## src/rtl/cernbe_axi_pkg.sv

```systemverilog
// Shared types and constants for the CERN-BE to AXI4-Lite master bridge.
package cernbe_axi_pkg;

  localparam int unsigned DATA_WIDTH = 32;
  localparam int unsigned STRB_WIDTH = DATA_WIDTH / 8;

  localparam logic [1:0] AXI_RESP_OKAY    = 2'b00;
  localparam logic [2:0] AXI_PROT_DEFAULT = 3'b000;

  typedef enum logic [2:0] {
    ST_IDLE,
    ST_WR,
    ST_WR_RESP,
    ST_RD,
    ST_RD_RESP
  } state_t;

endpackage

```

## src/rtl/cernbe_axi4lite_master.sv

```systemverilog
// CERN-BE target to AXI4-Lite master bridge: one single-beat 32-bit
// AXI transaction per CERN-BE strobe edge, writes ahead of reads.
module cernbe_axi4lite_master
  import cernbe_axi_pkg::*;
#(
  parameter int unsigned ADDR_WIDTH = 16
) (
  input  logic                    aclk,
  input  logic                    areset_n,
  input  logic [ADDR_WIDTH-1:0]   VMEAddr_i,
  input  logic [DATA_WIDTH-1:0]   VMEWrData_i,
  input  logic                    VMERdMem_i,
  input  logic                    VMEWrMem_i,
  output logic [DATA_WIDTH-1:0]   VMERdData_o,
  output logic                    VMERdDone_o,
  output logic                    VMEWrDone_o,
  output logic                    VMEErr_o,
  output logic                    awvalid,
  input  logic                    awready,
  output logic [ADDR_WIDTH-1:0]   awaddr,
  output logic [2:0]              awprot,
  output logic                    wvalid,
  input  logic                    wready,
  output logic [DATA_WIDTH-1:0]   wdata,
  output logic [STRB_WIDTH-1:0]   wstrb,
  input  logic                    bvalid,
  output logic                    bready,
  input  logic [1:0]              bresp,
  output logic                    arvalid,
  input  logic                    arready,
  output logic [ADDR_WIDTH-1:0]   araddr,
  output logic [2:0]              arprot,
  input  logic                    rvalid,
  output logic                    rready,
  input  logic [DATA_WIDTH-1:0]   rdata,
  input  logic [1:0]              rresp
);

  state_t                  state, state_n;
  logic                    wr_prev, rd_prev;
  logic                    wr_pend, wr_pend_n, rd_pend, rd_pend_n;
  logic                    wr_edge, rd_edge;
  logic                    awvalid_n, wvalid_n, arvalid_n, bready_n, rready_n;
  logic [ADDR_WIDTH-1:0]   awaddr_n, araddr_n;
  logic [DATA_WIDTH-1:0]   wdata_n, rd_data_n;
  logic                    wr_done_n, rd_done_n, err_n;

  assign awprot = AXI_PROT_DEFAULT;
  assign arprot = AXI_PROT_DEFAULT;
  assign wstrb  = {STRB_WIDTH{1'b1}};

  assign wr_edge = VMEWrMem_i & ~wr_prev;
  assign rd_edge = VMERdMem_i & ~rd_prev;

  // State, strobe history and all registered outputs
  always_ff @(posedge aclk or negedge areset_n) begin
    if (!areset_n) begin
      state       <= ST_IDLE;
      wr_prev     <= 1'b0;
      rd_prev     <= 1'b0;
      wr_pend     <= 1'b0;
      rd_pend     <= 1'b0;
      awvalid     <= 1'b0;
      wvalid      <= 1'b0;
      arvalid     <= 1'b0;
      bready      <= 1'b0;
      rready      <= 1'b0;
      awaddr      <= '0;
      araddr      <= '0;
      wdata       <= '0;
      VMERdData_o <= '0;
      VMEWrDone_o <= 1'b0;
      VMERdDone_o <= 1'b0;
      VMEErr_o    <= 1'b0;
    end else begin
      state       <= state_n;
      wr_prev     <= VMEWrMem_i;
      rd_prev     <= VMERdMem_i;
      wr_pend     <= wr_pend_n;
      rd_pend     <= rd_pend_n;
      awvalid     <= awvalid_n;
      wvalid      <= wvalid_n;
      arvalid     <= arvalid_n;
      bready      <= bready_n;
      rready      <= rready_n;
      awaddr      <= awaddr_n;
      araddr      <= araddr_n;
      wdata       <= wdata_n;
      VMERdData_o <= rd_data_n;
      VMEWrDone_o <= wr_done_n;
      VMERdDone_o <= rd_done_n;
      VMEErr_o    <= err_n;
    end
  end

  // Next-state and next-output logic
  always_comb begin
    state_n   = state;
    wr_pend_n = wr_pend | wr_edge;
    rd_pend_n = rd_pend | rd_edge;
    awvalid_n = awvalid;
    wvalid_n  = wvalid;
    arvalid_n = arvalid;
    bready_n  = bready;
    rready_n  = rready;
    awaddr_n  = awaddr;
    araddr_n  = araddr;
    wdata_n   = wdata;
    rd_data_n = VMERdData_o;
    wr_done_n = 1'b0;
    rd_done_n = 1'b0;
    err_n     = 1'b0;

    unique case (state)
      ST_IDLE: begin
        if (wr_edge || wr_pend) begin
          state_n   = ST_WR;
          wr_pend_n = 1'b0;
          awvalid_n = 1'b1;
          wvalid_n  = 1'b1;
          awaddr_n  = VMEAddr_i;
          wdata_n   = VMEWrData_i;
        end else if (rd_edge || rd_pend) begin
          state_n   = ST_RD;
          rd_pend_n = 1'b0;
          arvalid_n = 1'b1;
          araddr_n  = VMEAddr_i;
        end
      end
      ST_WR: begin
        // Address and data channels complete independently
        if (awready) awvalid_n = 1'b0;
        if (wready)  wvalid_n  = 1'b0;
        if ((!awvalid || awready) && (!wvalid || wready)) begin
          state_n  = ST_WR_RESP;
          bready_n = 1'b1;
        end
      end
      ST_WR_RESP: begin
        if (bvalid) begin
          state_n   = ST_IDLE;
          bready_n  = 1'b0;
          wr_done_n = 1'b1;
          err_n     = (bresp != AXI_RESP_OKAY);
        end
      end
      ST_RD: begin
        if (arready) begin
          state_n   = ST_RD_RESP;
          arvalid_n = 1'b0;
          rready_n  = 1'b1;
        end
      end
      ST_RD_RESP: begin
        if (rvalid) begin
          state_n   = ST_IDLE;
          rready_n  = 1'b0;
          rd_data_n = rdata;
          rd_done_n = 1'b1;
          err_n     = (rresp != AXI_RESP_OKAY);
        end
      end
      default: state_n = ST_IDLE;
    endcase
  end

endmodule
```

## config.mk

```make
export PLATFORM = asap7
export DESIGN_NAME = cernbe_axi4lite_master
export DESIGN_NICKNAME = d
export VERILOG_FILES = /design/src/rtl/cernbe_axi_pkg.sv /design/src/rtl/cernbe_axi4lite_master.sv
export SDC_FILE = /design/constraint.sdc
export NUM_CORES = 1
export LEC_CHECK = 0
export ABC_AREA = 1
export BUFFER_PORTS_ARGS = -buffer_cell BUFx2_ASAP7_75t_R
export CAP_MARGIN = 20
export CORE_ASPECT_RATIO = 0.5
export CORE_UTILIZATION = 23
export CORNER = BC
export DETAILED_ROUTE_END_ITERATION = 10
export PLACE_DENSITY_LB_ADDON = 0.3
export SETUP_SLACK_MARGIN = 5.0
export SLEW_MARGIN = 20
export SYNTH_ARGS = -nofsm -noshare
export SYNTH_HDL_FRONTEND = slang
export SYNTH_SLANG_ARGS = --single-unit
export TNS_END_PERCENT = 50
```

## constraint.sdc

```tcl
# times in ps, capacitances in fF
create_clock -name aclk -period 160 [get_ports aclk]
set_input_delay 32 -clock aclk [delete_from_list [all_inputs] [get_ports aclk]]
set_output_delay 32 -clock aclk [all_outputs]
set_load 0.5 [all_outputs]
```

Yosys cells after proc, flatten, opt, wreduce, memory -nomap -nowiden
Cells that the tools add are included.

word-level totals
  bits in registers = 111
  latch bits = 0
  RAM bits = 0
  bits in read-only memories = 0
  bits of input ports = 93
  output and inout bits = 114
  memories kept = 0

operators by class
  add/sub/neg operators = 0
  multipliers = 0
  div/mod/pow operators = 0
  order comparisons = 0
  equality and inequality tests = 14
  shift-type cells = 0
  muxes and demuxes = 34
  bitwise gates (word level) = 7
  reduce and logical (&&, ||, !) cells = 23

operators by type and width
  kind                                                 count
  2-to-1 mux 1 bit                                     21
  2-to-1 mux 3 bit                                     6
  inequality test 2 bit, second input constant         9
  one-hot mux 3 bit (5 select lines)                   1
  AND reduction 3 bit                                  5
  one-hot mux 1 bit (2 select lines)                   6
  nonzero test 2 bit                                   6
  equality test 3 x 2 -> 1 bit, second input constant  2
  AND reduction 5 bit                                  1
  logical OR 1 bit                                     4
  AND reduction 2 bit                                  2
  AND reduction 4 bit                                  1
  equality test 3 x 1 -> 1 bit, second input constant  1
  equality test 3 bit, second input constant           1
  zero test 3 bit                                      1
  inequality test 3 bit, second input constant         1
  NOT 1 bit                                            3
  bitwise AND 1 bit                                    2
  zero test 1 bit                                      2
  OR 1 bit                                             2
  logical AND 1 bit                                    1

Depth between registers and ports, before layout
Gate-level depths: netlist of run 1.

  word-level depth = 6
  gate-level depth with buffers = 8
  gate-level depth less buffers = 7

Least setup slack after synthesis of run 1
Ideal clock, no wire load.

  path type = flip-flop to flip-flop
  start = reg state[2]
  end = reg awaddr[10]
  data arrival time = 153.1 ps
  data required time = 145.4 ps
  path slack = -7.8 ps
  stages on the path, launching flop included = 8
  buffers on the path = 3
  cell sequence = DFFASRHQNx1 BUFx6f NAND2x2 NOR2x2 NAND2x2 BUFx4f BUFx3 AO21x2

between the ends
  longest elaborated chain between the ends = 2

RTL lines
  what                           RTL line                       RTL
  start: declaration             cernbe_axi4lite_master.sv:39   state_t state, state_n;
  start signal: assignment       cernbe_axi4lite_master.sv:76   state <= state_n;
  zero test 3 bit                cernbe_axi4lite_master.sv:114  unique case (state)
  AND reduction 2 bit (no line)  n/a
  end signal: assignment         cernbe_axi4lite_master.sv:86   awaddr <= awaddr_n;
  end: declaration               cernbe_axi4lite_master.sv:20   output logic [ADDR_WIDTH-1:0] awaddr,

No other way between the ends.
A chain may end at the register's enable or synchronous reset.

Worst setup path in the final report of run 1
  start = reg state[1]
  end = reg arvalid

between the ends
  longest elaborated chain between the ends = 3

RTL lines
  what                                                                          RTL line                       RTL
  equality test 3 x 2 -> 1 bit / zero test 3 bit (equally long branches)        cernbe_axi4lite_master.sv:114
  inequality test 2 bit (no line) / nonzero test 2 bit (equally long branches)  n/a
  AND reduction 4 bit (no line)                                                 n/a
  end signal: assignment                                                        cernbe_axi4lite_master.sv:83   arvalid <= arvalid_n;
  end: declaration                                                              cernbe_axi4lite_master.sv:29   output logic arvalid,

Several ways; a longest one is shown, not always the timed one.

==> impl_metrics.tcl, run 1 <==
set metrics [dict create \
    dp.final_hpwl_um 1460 \
    viasPerCell 5.90 \
    synth-compound-area-share_pct 13.8 \
    nets 964 \
    synth_cell_types 27 \
    powerDensity_nw_per_um2 50800 \
    ff2ff_setup_slack_ps -12 \
    cp_max_fo 5 \
    cts_tree "built" \
    antenna_cells 0 \
    p_leak_nw 49.7 \
    drv_slew 0 \
    fin_cells 992 \
    syn_avg_cell_area_um2 0.144 \
    path_cells "NAND2x2 -> NOR2x2 -> NAND2x2 -> BUFx3 -> AND2x4 -> AOI21x1 -> NOR2x1" \
    dr.pass1.iters 2 \
    syn_to_final_growth_pct 39.2 \
    finalPower_mw 5.29 \
    numCtsBuffers 9 \
    portBuffers 196 \
    htreeDepth 3 \
    worstPathArrival_ps 203 \
    finalCritPeriodShare_pct 107 \
    initial_utilization_pct 23.7 \
    synthCells 518 \
    layout-drive-gt1-share_pct 36.2 \
    hold_depth 2 \
    overflow 0 \
    cp_slowest_stage_delay_ps 55 \
    finalWorstSetupSlack_ps -11.8 \
    cts.sinks 111 \
    layout_common_cells "BUFx2 (212), TIEHIx1 (115), INVx1 (112)" \
    irDropWorstVdd_mv 11.5 \
    r2r-start "state[1]" \
    crit_path_frequent_cell "NAND2x2" \
    wl_m2_um 668 \
    ys_seq_area_share_pct 56.3 \
    synthAdderAreaFrac_pct 0 \
    holdPathEnd "state[2]" \
    design.core.area_um2 316 \
    start_kind "flip-flop" \
    vias 5849 \
    post-place-ws_ps -13.3 \
    hold_viol_final 0 \
    antenna_left 0 \
    period_minus_slack_ps 172 \
    root_buffer "BUFx8" \
    yosys_warnings 1 \
    mostFrequentLayoutCell "BUFx2" \
    slew_headroom_pct 81.2 \
    drv_cap 0 \
    yosys_most_used_dff "DFFASRHQNx1" \
    drc 0 \
    top_layer "M5" \
    clk_pin_slew_ps 15 \
    crit_family "simple AND/OR/NAND/NOR gates" \
    synthSimpleGateAreaFrac_pct 17.5 \
    fp.dieW_um 27.5 \
    grtUsageTotal_pct 5.83 \
    worst_pin_slew_ps 60.2 \
    reg2reg_to "arvalid" \
    critPathLaunch "state[1]" \
    status "finished with violations" \
    crit_path_end_kind "flip-flop" \
    rows 46 \
    first_iter_violations 171 \
    hp-start "arready" \
    grt_max_degree 37 \
    fmax_mhz 5820 \
    fin_util_pct 33.0 \
    hp-class "primary input to flip-flop" \
    cp_num_buf_inv 1 \
    grt_pass1_vias 5776 \
    violations "setup timing" \
    synth_comb_area_leader "simple AND/OR/NAND/NOR gates" \
    setup_violations 102 \
    fp.dieH_um 14.7 \
    place_congestion 0.546 \
    dieArea_um2 406 \
    grt_pass1_wl_um 2960 \
    ioPinCount 207 \
    worst_path_max_delay_cell "DFFASRHQNx1" \
    async_flop_share_pct 100 \
    dr_wl_m4_um 119 \
    ff2ff_path_depth 7 \
    clk_latency_ps 44 \
    fin_skew_ps 3.31 \
    critical_path_class "flip-flop to flip-flop" \
    route.m3.wl_um 963 \
    totalWireLength_um 1930 \
    yosys.area_share.xor_xnor_pct 0 \
    grt_setup_unrepaired "true" \
    syn-cell-area_um2 74.8 \
    ys_ff_latch 111 \
    wl_per_cell_um 1.95 \
    required_ps 191 \
    dp_cells 944 \
    clock_path_buffers 2 \
]
[report_power, final]
part           internal [mW]  switching [mW]
Combinational           1.41            1.28
Sequential              1.71           0.218
Clock                  0.297           0.373
[state kept, by name, indices dropped and copies added, names as in the netlist]
signal       count
wdata           32
wr_pend          1
rd_prev          1
VMEErr_o         1
arvalid          1
VMEWrDone_o      1
state            3
VMERdData_o     32
araddr          16
VMERdDone_o      1
rd_pend          1
awvalid          1
bready           1
wvalid           1
awaddr          16
rready           1
wr_prev          1
[layer usage]
metal  vias up  GRT usage [%]
M1        2191              -
M2        3150           11.2
M3         319           12.1
M4         189           2.06
M5           0           3.26
M6           0              0
M7           -              0
[through the flow]
step           area (um^2)  hold slack, ps  setup TNS, ps
6_report               104            3.93           -789
5_1_grt                104           0.894          -1385
4_1_cts                103          0.0524           -734
3_5_place_dp          98.1            35.7           -525
3_3_place_gp          98.1            35.4           -407
2_1_floorplan         80.5            15.1          -27.1
[Yosys cell counts, types with 2 or more instances]
cell / instances / area [um^2]
AO221x1: 2 / 0.292
NAND3x1: 6 / 0.962
BUFx4f: 5 / 0.583
BUFx2: 25 / 1.82
DFFASRHQNx1: 111 / 42.1
AO21x2: 10 / 1.02
NOR2x1: 29 / 2.54
AND3x1: 80 / 7.00
BUFx6f: 10 / 1.46
INVx1: 113 / 4.94
NAND2x1: 7 / 0.612
BUFx3: 2 / 0.175
AO21x1: 88 / 7.70
NOR3x1: 4 / 0.642
NOR2x2: 2 / 0.292
OR2x2: 2 / 0.175
AOI21x1: 8 / 0.933
NAND2x2: 3 / 0.437
INVx3: 3 / 0.219
[cell type report]
cell class | count | area [um^2]
Fill cell | 1560 | 212
Sequential cell | 111 | 42.1
Multi-Input combinational cell | 247 | 24.2
Timing Repair Buffer | 265 | 21.8
Tie cell | 121 | 5.29
Inverter | 116 | 5.21
Tap cell | 116 | 3.38
Clock buffer | 12 | 1.79
Clock inverter | 4 | 0.379
[cell families after synthesis]
group / Yosys count
AND/OR/NAND/NOR: 136
buffers and inverters: 158
AO/OA/AOI/OAI: 111
other: 2
flip-flops: 111
[how the worst max path moves through the flow]
stage,to,slack [ps],cells after the start
after floorplan,araddr[8],-2,7
after global placement,state[0],-11,6
after detailed placement,state[0],-13,6
after CTS,VMERdData_o[24],-11,7
after global routing,VMERdData_o[19],-18,7
final,arvalid,-12,7
[what timing repair did]
item / CTS / global route
endpoints found under the setup margin: 104 / 111
hold buffers: 18 / 4
setup buffers: 3 / 3
cloned: 2 / 2
pin swaps: 38 / 17
resized for setup: 15 / 18
endpoints found under the hold margin: 21 / 4
Power figures use the tool's default switching activity.
==> run 2: changes to the inputs <==
--- a/config.mk
+++ b/config.mk
@@ -5,7 +5,6 @@
 export SDC_FILE = /design/constraint.sdc
 export NUM_CORES = 1
 export LEC_CHECK = 0
-export ABC_AREA = 1
 export BUFFER_PORTS_ARGS = -buffer_cell BUFx2_ASAP7_75t_R
 export CAP_MARGIN = 20
 export CORE_ASPECT_RATIO = 0.5
==> impl_metrics.tcl, run 2 <==
set metrics [dict create \
    fill_cells 1553 \
    nets 1014 \
    ys_seq_area_share_pct 57.8 \
    irDropWorstVdd_mv 8.78 \
    fin_cells 1040 \
    clk_latency_ps 46 \
    ff2ff_path_depth 4 \
    finalCritPeriodShare_pct 111 \
    ys_ff_latch 111 \
    multi_input_area_um2 24.5 \
    required_ps 192 \
    status "finished with violations" \
    place_congestion 0.557 \
    post-place-ws_ps -20.6 \
    fin_skew_ps 4.86 \
    grt_max_degree 24 \
    finalPower_mw 5.95 \
    clock_path_buffers 2 \
    yosys_most_used_dff "DFFASRHQNx1" \
    top_regs "VMERdData_o: 32 flops, wdata: 32 flops" \
    fp.dieW_um 27.2 \
    r2r-start "state[0]" \
    wl_m2_um 628 \
    root_buffer "BUFx8" \
    cts.sinks 111 \
    ff2ff_setup_slack_ps -18 \
    design.core.area_um2 312 \
    layout_common_cells "BUFx2 (252), TIEHIx1 (115), DFFASRHQNx1 (111)" \
    critical_path_class "flip-flop to flip-flop" \
    rows 46 \
    dr.pass1.iters 3 \
    violations "setup timing" \
    synth_largest_area_cell "DFFASRHQNx1" \
    ioPinCount 207 \
    worst_pin_slew_ps 82.1 \
    dieArea_um2 396 \
    drv_slew 0 \
    crit_end "awaddr[4]" \
    totalWireLength_um 1940 \
    dp.final_hpwl_um 1440 \
    cp_max_fo 22 \
    overflow 0 \
    synthCells 494 \
    dr_wl_m4_um 120 \
    syn_to_final_growth_pct 51.5 \
    syn-cell-area_um2 72.8 \
    drv_cap 0 \
    p_int_mw 3.95 \
    numCtsBuffers 9 \
    route.m3.wl_um 1010 \
    fin_util_pct 35.4 \
    setup_violations 102 \
    initial_utilization_pct 23.4 \
    crit_path_end_kind "flip-flop" \
    grtUsageTotal_pct 5.96 \
    cts_tree "built" \
    start_kind "flip-flop" \
    worstPathArrival_ps 210 \
    hold_viol_final 0 \
    whs_ps 4.39 \
    async_flop_share_pct 100 \
    placed_cell_area_um2 97.0 \
    finalWorstSetupSlack_ps -18.1 \
    antenna_cells 0 \
    swShare_pct 33.6 \
    regArea_um2 42.1 \
    fin_area_um2 110 \
    drc 0 \
    yosysTopAreaCellShare_pct 57.8 \
    grt_pass1_vias 5834 \
    clk_pin_slew_ps 16 \
    syn_avg_cell_area_um2 0.147 \
    htreeDepth 3 \
    fin_tns_setup_ps -1198 \
    portBuffers 196 \
    powerDensity_nw_per_um2 53900 \
    dp_cells 920 \
    synth_common_cells "DFFASRHQNx1 (111), INVx1 (111), NAND2x1 (55)" \
    p_comb_share_pct 49.6 \
    yosys_warnings 1 \
    pwr-share-seq_pct 38.2 \
    viasPerCell 5.70 \
    period_minus_slack_ps 178 \
    mostFrequentLayoutCell "BUFx2" \
    first_iter_violations 136 \
    fmax_mhz 5610 \
    vias 5929 \
    layout-drive-gt1-share_pct 48.1 \
    hp-class "primary input to flip-flop" \
    switchingPower_mw 2.00 \
    fp.dieH_um 14.6 \
    slew_headroom_pct 74.3 \
    p_leak_nw 56.9 \
    pwr-share-clk_pct 12.2 \
    top_layer "M5" \
    wl_per_cell_um 1.87 \
    reg2reg_to "awaddr[4]" \
    grt_pass1_wl_um 2940 \
    critPathLaunch "state[0]" \
    synth_cell_types 29 \
    grt_setup_unrepaired "true" \
    synth_area_leaders "DFFASRHQNx1 (58%), OA21x2 (7.3%), INVx1 (6.7%)" \
    antenna_left 0 \
]
[run 2: cell count changes after synthesis, sizes merged, moves of 7 or more]
cell | before | now
AND3 | 81 | 5
AO21 | 98 | 55
AOI21 | 8 | 17
BUF | 42 | 35
NAND2 | 10 | 55
OA21 | 1 | 52
[run 2: timing repair]
item | 4_1_cts | 5_1_grt
cloned | 8 | 2
gates resized for setup | 31 | 44
setup buffers | 5 | 6
pin swaps | 4 | 18
hold buffers | 81 | 4
endpoints found under the hold margin | 100 | 7
setup endpoints to repair | 108 | 126
[run 2: critical path, cell delays in order, from the launching register on]
cell	delay (ps)
DFFASRHQNx1	53
NAND2x1	21
AO211x2	38
BUFx12f	22
OA21x2	20
[run 2: cell families after synthesis]
group	synth area share, %
AO/OA/AOI/OAI	17.7
buffers and inverters	11.2
flip-flops	57.8
other	0.120
AND/OR/NAND/NOR	13.2
[run 2: power by group through the flow]
stage               clock, mW  sequential [mW]  combinational (mW)
detailed placement          0             2.29                2.59
floorplan                   0             2.24                1.91
CTS                     0.742             2.26                2.83
global placement            0             2.28                2.57
finish                  0.728             2.27                2.95
global route            0.769             2.30                3.10
[run 2: worst min-delay path by stage]
stage                            start   endpoint  slack (ps)  cells after the start
after global placement      VMERdMem_i    rd_prev          34                      1
final                          awready    awvalid           4                      3
after global routing           awready    awvalid           1                      3
after CTS                 VMEAddr_i[8]  awaddr[8]        0.08                      2
after detailed placement    VMERdMem_i    rd_prev          35                      1
after floorplan               areset_n   VMEErr_o          15                      0
[run 2: metal layers]
metal | up-vias | track usage, %
M1 | 2226 | -
M2 | 3174 | 10.8
M3 | 322 | 12.9
M4 | 207 | 2.17
M5 | 0 | 3.33
M6 | 0 | 0
M7 | - | 0
[run 2: final cells by class]
cell class	instances	share of cell area [%]
flip-flops and latches	111	38.1
repair buffers	330	25.0
multi-input cells	236	22.2
tie cells	121	4.80
inverters	112	4.48
well taps	116	3.07
clock buffers	11	1.85
clock inverters	3	0.463
==> run 3: changes to the inputs <==
==> constraint.sdc (replaced) <==
# times in ps, capacitances in fF
create_clock -name aclk -period 195 [get_ports aclk]
set_input_delay 39 -clock aclk [delete_from_list [all_inputs] [get_ports aclk]]
set_output_delay 39 -clock aclk [all_outputs]
set_load 0.5 [all_outputs]
==> impl_metrics.tcl, run 3 (synthesized netlist as in run 2, its figures left out) <==
set metrics [dict create \
    htreeDepth 3 \
    finalPower_mw 4.42 \
    critical_path_class "flip-flop to flip-flop" \
    crit_path_end_kind "flip-flop" \
    powerDensity_nw_per_um2 45500 \
    layout-drive-gt1-share_pct 37.6 \
    crit_path_frequent_cell "BUFx3" \
    dp.final_hpwl_um 1390 \
    nets 900 \
    viasPerCell 5.65 \
    p_leak_nw 44.0 \
    cts.sinks 111 \
    whs_ps 5.57 \
    place_congestion 0.554 \
    cp_max_fo 20 \
    grt_pass1_wl_um 2700 \
    start_kind "flip-flop" \
    antenna_cells 0 \
    antenna_left 0 \
    dr_wl_m4_um 94 \
    route.m3.wl_um 899 \
    cts_tree "built" \
    rows 46 \
    dr.pass1.iters 2 \
    slew_headroom_pct 73.4 \
    worstPathArrival_ps 213 \
    drv_slew 0 \
    vias 5247 \
    layout_common_cells "BUFx2 (201), TIEHIx1 (115), DFFASRHQNx1 (111), INVx1 (111), NAND2x1 (55)" \
    drv_cap 0 \
    required_ps 234 \
    hold_depth 2 \
    fin_util_pct 31.2 \
    fmax_mhz 5740 \
    hold_viol_final 0 \
    cp_slowest_stage_delay_ps 50 \
    cp_num_buf_inv 2 \
    grt_setup_unrepaired "false" \
    design.core.area_um2 312 \
    fp.dieW_um 27.2 \
    fp.dieH_um 14.6 \
    setup_violations 0 \
    grt_pass1_vias 5188 \
    path_cells "BUFx3 -> AND4x2 -> BUFx3 -> NOR2x1 -> AO21x1" \
    initial_utilization_pct 23.4 \
    numCtsBuffers 9 \
    fin_skew_ps 3.36 \
    overflow 0 \
    clk_latency_ps 44 \
    totalWireLength_um 1770 \
    irDropWorstVdd_mv 7.03 \
    fill_cells 1487 \
    fin_tns_setup_ps 0 \
    clk_pin_slew_ps 17 \
    portBuffers 196 \
    ff2ff_path_depth 5 \
    worst_pin_slew_ps 85.3 \
    drc 0 \
    ioPinCount 207 \
    wl_per_cell_um 1.91 \
    crit_cells 5 \
    first_iter_violations 87 \
    grtUsageTotal_pct 5.46 \
    dieArea_um2 396 \
    status "completed" \
    syn_to_final_growth_pct 33.5 \
    clock_path_buffers 2 \
    root_buffer "BUFx8" \
    period_minus_slack_ps 174 \
    wl_m2_um 553 \
    top_regs "VMERdData_o: 32 flops, wdata: 32 flops" \
    crit_family "buffers and inverters" \
    hp-class "primary input to flip-flop" \
    worst_path_max_delay_cell "DFFASRHQNx1" \
    mostFrequentLayoutCell "BUFx2" \
    finalCritPeriodShare_pct 89.3 \
    grt_max_degree 32 \
]
==> run 3: changes by cell type in the layout (fill, tap and decap cells not counted), sizes merged <==
cell | previous run | this run
BUF | 341 | 231
AND2 | 4 | 3
AO211 | 2 | 1
==> run 3: power breakdown <==
| part | internal (mW) | switching, mW |
|---|---|---|
| logic | 1.15 | 0.855 |
| registers | 1.51 | 0.317 |
| clock network | 0.292 | 0.306 |
| total | 2.94 | 1.48 |
==> run 3: per-layer routing <==
metal / track usage, % / up-vias / part of all wire [%]
M7: 0 / - / 0
M2: 9.54 / 2748 / 31
M4: 1.87 / 214 / 5.3
M3: 11.5 / 287 / 51
M1: - / 1996 / -
M6: 0 / 0 / 0
M5: 3.86 / 2 / 13
==> run 3: layout make-up <==
| type | count | area [um^2] | share of cell area, % |
|---|---|---|---|
| Clock inverter | 3 | 0.510 | 0.525 |
| Multi-Input combinational cell | 234 | 22.5 | 23.2 |
| Inverter | 112 | 4.91 | 5.05 |
| Tie cell | 121 | 5.29 | 5.44 |
| Clock buffer | 13 | 2.13 | 2.19 |
| Timing Repair Buffer | 218 | 16.4 | 16.9 |
| Tap cell | 116 | 3.38 | 3.48 |
| Sequential cell | 111 | 42.1 | 43.3 |
==> run 3: final timing paths <==
| path | from | end | slack, ps |
|---|---|---|---|
| setup reg to reg | state[1] | VMERdData_o[26] | 21 |
| hold reg to reg | rready | rready | 40 |
| max in group asynchronous | areset_n | wdata[0] | 116 |
| setup / recovery | state[1] | VMERdData_o[26] | 21 |
| min in group asynchronous | areset_n | VMERdData_o[15] | 11 |
| hold / removal | rdata[2] | VMERdData_o[2] | 6 |
==> run 3: timing repair <==
item | 4_1_cts | 5_1_grt
setup endpoints to repair | 0 | 0
hold endpoints to repair | 3 | 0
setup buffers | 0 | 0
resized for setup | 0 | 0
hold buffers | 3 | 0
==> run 3: metrics by stage <==
| step | setup WS, ps | cells | cell area, um^2 |
|---|---|---|---|
| final | 20.9 | 928 | 97.2 |
| after global routing | 15.7 | 928 | 97.2 |
| after CTS | 22.7 | 928 | 97.2 |
| after detailed placement | 22.4 | 909 | 94.4 |
| after global placement | 25.3 | 909 | 94.4 |
| after floorplan | 15.7 | 613 | 78.0 |
